File: src/rtl/s2p_pkg.sv
// Shared types for the serial-to-parallel deserializer.
package s2p_pkg;

  typedef enum logic [1:0] {
    IDLE  = 2'd0,
    SHIFT = 2'd1,
    HOLD  = 2'd2
  } s2p_state_t;

endpackage

File: src/rtl/s2p.sv
// Serial-to-parallel deserializer: MSB-first shift register feeding a
// parallel output register, so assembly of the next word overlaps a stalled output.
module s2p
  import s2p_pkg::*;
#(
  parameter int N = 4
) (
  input  logic         clk,
  input  logic         rstn,
  input  logic         sdata,
  input  logic         svalid,
  output logic         sready,
  output logic [N-1:0] pdata,
  output logic         pvalid,
  input  logic         pready
);

  localparam int CW = $clog2(N + 1);
  localparam logic [CW-1:0] CNT_LAST = CW'(N - 1);
  localparam logic [CW-1:0] CNT_FULL = CW'(N);

  s2p_state_t    state_q, state_d;
  logic [CW-1:0] cnt_q, cnt_d;
  logic [N-1:0]  sh_q, sh_d;
  logic [N-1:0]  pdata_q, pdata_d;
  logic          pvalid_q, pvalid_d;
  logic [N-1:0]  sh_next;
  logic          out_free;

  // Registered-state decode only, so the serial handshake has no combinational path.
  assign sready   = (state_q != HOLD);
  assign pdata    = pdata_q;
  assign pvalid   = pvalid_q;
  assign out_free = !pvalid_q || pready;
  assign sh_next  = {sh_q[N-2:0], sdata};

  always_comb begin
    state_d  = state_q;
    cnt_d    = cnt_q;
    sh_d     = sh_q;
    pdata_d  = pdata_q;
    pvalid_d = pvalid_q;

    // Drain first; a word landing in the same cycle overrides it with no bubble.
    if (pvalid_q && pready) pvalid_d = 1'b0;

    case (state_q)
      HOLD: begin
        if (pvalid_q && pready) begin
          pdata_d  = sh_q;
          pvalid_d = 1'b1;
          cnt_d    = '0;
          state_d  = IDLE;
        end
      end
      default: begin
        if (svalid) begin
          sh_d = sh_next;
          if (cnt_q == CNT_LAST) begin
            if (out_free) begin
              pdata_d  = sh_next;
              pvalid_d = 1'b1;
              cnt_d    = '0;
              state_d  = IDLE;
            end else begin
              cnt_d   = CNT_FULL;
              state_d = HOLD;
            end
          end else begin
            cnt_d   = cnt_q + 1'b1;
            state_d = SHIFT;
          end
        end
      end
    endcase
  end

  always_ff @(posedge clk or negedge rstn) begin
    if (!rstn) begin
      state_q  <= IDLE;
      cnt_q    <= '0;
      sh_q     <= '0;
      pdata_q  <= '0;
      pvalid_q <= 1'b0;
    end else begin
      state_q  <= state_d;
      cnt_q    <= cnt_d;
      sh_q     <= sh_d;
      pdata_q  <= pdata_d;
      pvalid_q <= pvalid_d;
    end
  end

endmodule

File: config.mk
export PLATFORM = ihp-sg13g2
export DESIGN_NAME = s2p
export DESIGN_NICKNAME = d
export VERILOG_FILES = /design/src/rtl/s2p_pkg.sv /design/src/rtl/s2p.sv
export SDC_FILE = /design/constraint.sdc
export NUM_CORES = 1
export LEC_CHECK = 0
export BUFFER_PORTS_ARGS = -buffer_cell sg13g2_buf_2
export CORE_AREA = 18 18 81 84
export DETAILED_ROUTE_END_ITERATION = 6
export DIE_AREA = 0 0 99 102
export GPL_TIMING_DRIVEN = 0
export PLACE_DENSITY = 0.56
export SYNTH_ARGS = -nofsm -noshare
export SYNTH_HDL_FRONTEND = slang
export SYNTH_SLANG_ARGS = --single-unit
File: constraint.sdc
create_clock -name clk -period 1.3 [get_ports clk]
set_input_delay 0.065 -clock clk [delete_from_list [all_inputs] [get_ports clk]]
set_output_delay 0.065 -clock clk [all_outputs]
set_load 0.01 [all_outputs]
* Word-level counts from Yosys, hierarchy flattened *
Index checks and enable logic that the tools add are counted.

operators by class
  magnitude comparators = 0
  equal/unequal tests = 4
  multipliers = 0
  shift-type cells = 0
  reductions and logical operators = 9
  $add $sub $neg = 1
  divide/modulo/power cells = 0
  bitwise operators = 1
  mux-type cells = 21

operator list
  operator                                                          count
  4-bit 2-to-1 mux                                                  5
  3-bit 2-to-1 mux                                                  5
  2-bit 2-to-1 mux                                                  5
  1-bit 2-to-1 mux                                                  6
  2-bit nonzero test                                                3
  2-bit inequality test (second input constant)                     2
  2-bit AND reduction                                               2
  4-bit AND reduction                                               1
  3-bit by 1-bit adder with 3-bit output (second input constant)    1
  3-bit by 2-bit == test with 1-bit output (second input constant)  1
  2-bit == test (second input constant)                             1
  1-bit logical AND                                                 1
  1-bit logical NOT                                                 1
  1-bit logical OR                                                  1
  1-bit NOT                                                         1

storage, ports and cells
  bits in writable memories = 0
  flip-flop bits (word level) = 14
  ROM bits = 0
  logic and storage cells = 41
  latch bits = 0
  memories = 0
  output and inout port bits = 6

* Depth between registers and ports, before layout *
  depth after elaboration = 6
  mapped depth = 6

* Least setup slack after synthesis *
Ideal clock, no wire load.

  kind = flip-flop to flip-flop
  start point = reg cnt_q[0]
  end point = reg pdata_q[1], in the netlist pdata[1]
  stages on the path, launching flop included = 5
  data required time = 1162 ps
  setup slack = 367 ps
  clock period less this slack = 933 ps
  arrival = 795 ps
  buffers on the path = 0
  setup time = 138 ps
  cells stage by stage = dfrbpq_1 > nand3_1 > nor2_2 > mux2_1 > a221oi_1

on the way
  cells in the longest elaborated chain, start to end = 3

RTL lines
  item                                      line       source
  start: declaration                        s2p.sv:23  logic [CW-1:0] cnt_q, cnt_d;
  start signal: assignment                  s2p.sv:87  cnt_q <= cnt_d;
  3-bit by 2-bit == test with 1-bit output  s2p.sv:59  if (cnt_q == CNT_LAST) begin
  2-bit nonzero test (no source line)       --
  4-bit AND reduction (no source line)      --
  end signal: assignment                    s2p.sv:89  pdata_q <= pdata_d;
  end: declaration                          s2p.sv:25  logic [N-1:0] pdata_q, pdata_d;

No other way between the ends.
A chain may end at the register's enable or synchronous reset.

* Worst setup path after layout *
  start point = reg cnt_q[0]
  end point = reg pdata_q[0], in the netlist pdata[0]

The elaborated chain is that of the path after synthesis.

==> impl_metrics.py <==
metrics = {
    "cells_and_area": {
        "multi_input_area_um2": 677,
        "final_nets": 113,
        "regArea_um2": 686,
        "fill_cells": 260,
        "antenna_cells": 0,
        "area_delta_synth_final_pct": 10.7,
        "drive_above_1_share_pct": 17.9,
    },
    "clock_network": {
        "clockBufferDepth": 2,
        "cts_tree": "built",
        "worstSkewPairLatency_ns": 0.18,
        "postCtsSetupBuffers": 0,
        "cts_buffers": 3,
        "path_clk_slew_ns": 0.09,
        "cts_root_buffer": "buf_2",
        "cts_hold_buf": 0,
        "cts_resized": 0,
        "htreeDepth": 1,
        "clkSinkCount": 14,
    },
    "route": {
        "drt-total-wl_um": 2630,
        "drtIter0Drc": 56,
        "drc_errors": 0,
        "drt-pass1-iter-count": 4,
        "routedWlPerCell_um": 24.8,
        "metal3_wirelength_um": 1290,
        "routed-wl-metal4_um": 25,
        "via_count": 675,
        "wl_metal2_um": 1320,
        "vias_per_cell": 6.37,
        "route.antenna.remaining_nets": 0,
    },
    "critical_path": {
        "cp_num_buf_inv": 0,
        "required_ns": 1.34,
        "critPathLaunchType": "flip-flop",
        "crit_type": "reg2reg",
        "cp-end-kind": "flip-flop",
        "cp_slowest_cell": "dfrbpq_1",
        "cp.arrival_ns": 1.15,
        "cpLargestDelayFamily": "simple AND/OR/NAND/NOR gates",
        "cp_max_fo": 6,
        "crit_chain": "nand3_1 > nor2_2 > mux2_1 > a221oi_1",
        "max_stage_delay_ns": 0.25,
    },
    "floorplan": {
        "design.die.area_um2": 10100,
        "die_h_um": 102,
        "nWellTaps": 0,
        "die_w_um": 99,
        "initial_core_util_pct": 35.8,
        "io_pins": 11,
        "core-area_um2": 4010,
        "num_rows": 17,
    },
    "yosys": {
        "synth_area_um2": 1440,
        "yosys_register_bits": 14,
        "synth_xor_area_share_pct": 0,
        "syn_avg_cell_area_um2": 16.3,
        "synth_area_leader_cell": "dfrbpq_1",
        "synth_nets": 93,
        "netlist.area_leader.share_pct": 47.7,
        "ys_seq_area_share_pct": 47.7,
        "muxShareOfSynthArea_pct": 10.1,
        "synth_comb_area_leader": "simple AND/OR/NAND/NOR gates",
        "synth-compound-area-share_pct": 17.3,
        "synthTopCellsByArea": "dfrbpq_1 48%, mux2_1 10%, a21oi_1 5.1%",
        "ys.warnings.count": 1,
        "yosysUniqueCellTypes": 20,
        "syn_inst": 88,
        "synth-simple-area-share_pct": 19.7,
    },
    "timing": {
        "tightest_slew_ns": 0.240,
        "slew_headroom_pct": 90.4,
        "period_minus_slack_ns": 1.11,
        "hold_slack_ns": 0.0864,
        "tns_ns": 0,
        "period_share_pct": 85.4,
        "timing_hold_violations_final": 0,
        "drv_fanout": 0,
        "slew_viol_final": 0,
        "finClkSkew_ns": 0.00432,
        "setup_viol": 0,
        "fmax_mhz": 901,
        "rsz0062_at_grt": "no",
    },
    "grt": {
        "grt_max_degree": 9,
        "antenna_found_initial": 0,
        "grt_pass1_vias": 685,
        "grt_remaining_overflow": 0,
        "grt_first_pass_wirelength_um": 4390,
        "globalRouteTotalUtil_pct": 3.96,
    },
    "pwr": {
        "power.leakage_nw": 156,
        "powerDensity_nw_per_um2": 678,
        "vdd_drop_max_v": 0.00836,
    },
    "outcome": {
        "status": "finished, final reports clean",
    },
    "min_path": {
        "hold_class": "in2reg",
    },
    "placed_design": {
        "gp_congestion": 0.455,
        "io_buffers": 10,
        "hpwl_um": 2000,
    },
    "job": {
        "drv_cap": 0,
    },
}
==> registers in the layout, indices dropped and copies added (netlist names) <==
signal	count
pdata	4
sh_q	4
cnt_q	3
state_q	2
pvalid	1
==> routing by layer <==
metal,track usage (%),part of all wire [%],vias to the layer above
Metal3,6.73,49,8
Metal2,9.36,50,305
Metal1,-,-,362
Metal4,0,0.95,0
Metal5,0,0,-
==> power by group <==
part	internal (W)	switching [W]
sequential	0.000679	0.0000512
clock	0.0000468	0.0000912
combinational	0.000103	0.000107
total	0.000829	0.000249
==> Yosys cell counts <==
master and n:
nand3_1 5, buf_2 1, and3_1 2, nor3_2 1, a221oi_1 4, a21oi_1 8
dfrbpq_1 14, nor2b_1 8, buf_1 1, nand2b_1 1, nor2b_2 1, o21ai_1 7
nor2_1 3, a22oi_1 5, inv_1 8, mux2_1 8, nand2_2 1, nor2_2 1
nand2_1 8, buf_4 1
==> path summary, 6_finish.rpt <==
path,from,endpoint,slack [ns],depth (start not counted)
max,cnt_q[0]$_DFFE_PN0P_,pdata[0]$_DFFE_PN0P_,0.19,4
max reg2reg,cnt_q[0]$_DFFE_PN0P_,pdata[0]$_DFFE_PN0P_,0.19,4
min in group asynchronous,rstn,pdata[1]$_DFFE_PN0P_,0.27,2
min reg2reg,state_q[1]$_DFFE_PN0P_,state_q[1]$_DFFE_PN0P_,0.32,2
min,sdata,sh_q[0]$_DFFE_PN0P_,0.09,2
max in group asynchronous,rstn,sh_q[2]$_DFFE_PN0P_,0.96,2
==> placed cells by master (no fill, tap or decap) <==
master,n
mux2_1,8
nand3_1,5
nor2b_2,1
nand2_1,8
nand2_2,1
o21ai_1,7
nor2b_1,8
a22oi_1,5
buf_2,14
buf_4,1
dfrbpq_1,14
nand2b_1,1
inv_1,8
nor2_2,1
nor2_1,3
a21oi_1,8
nor3_2,1
a221oi_1,4
and3_1,2
buf_1,6
==> kinds of logic after synthesis <==
kind of cell / Yosys count
AOI/OAI and AO/OA: 24
muxes: 8
buffers and inverters: 11
DFF: 14
and+or+nand+nor: 31
==> area by class of cell <==
cell class	count	area share (%)
Multi-Input combinational cell	63	42.5
Sequential cell	14	43.1
Timing Repair Buffer	15	7.98
Inverter	8	2.74
Clock buffer	3	1.71
Buffer	3	1.94
==> through the flow <==
stage / utilization (%) / worst slack (ns) / total power [W] / cells / area, um^2
5_1_grt: 39.7 / 0.0990 / 0.00113 / 106 / 1590
6_report: 39.7 / 0.190 / 0.00108 / 106 / 1590
3_5_place_dp: 39.0 / 0.223 / 0.000953 / 103 / 1560
3_3_place_gp: 38.1 / 0.233 / 0.000941 / 98 / 1530
4_1_cts: 39.7 / 0.191 / 0.00108 / 106 / 1590
2_1_floorplan: - / 0.367 / 0.000881 / 88 / 1440
Power figures use the tool's default switching activity.
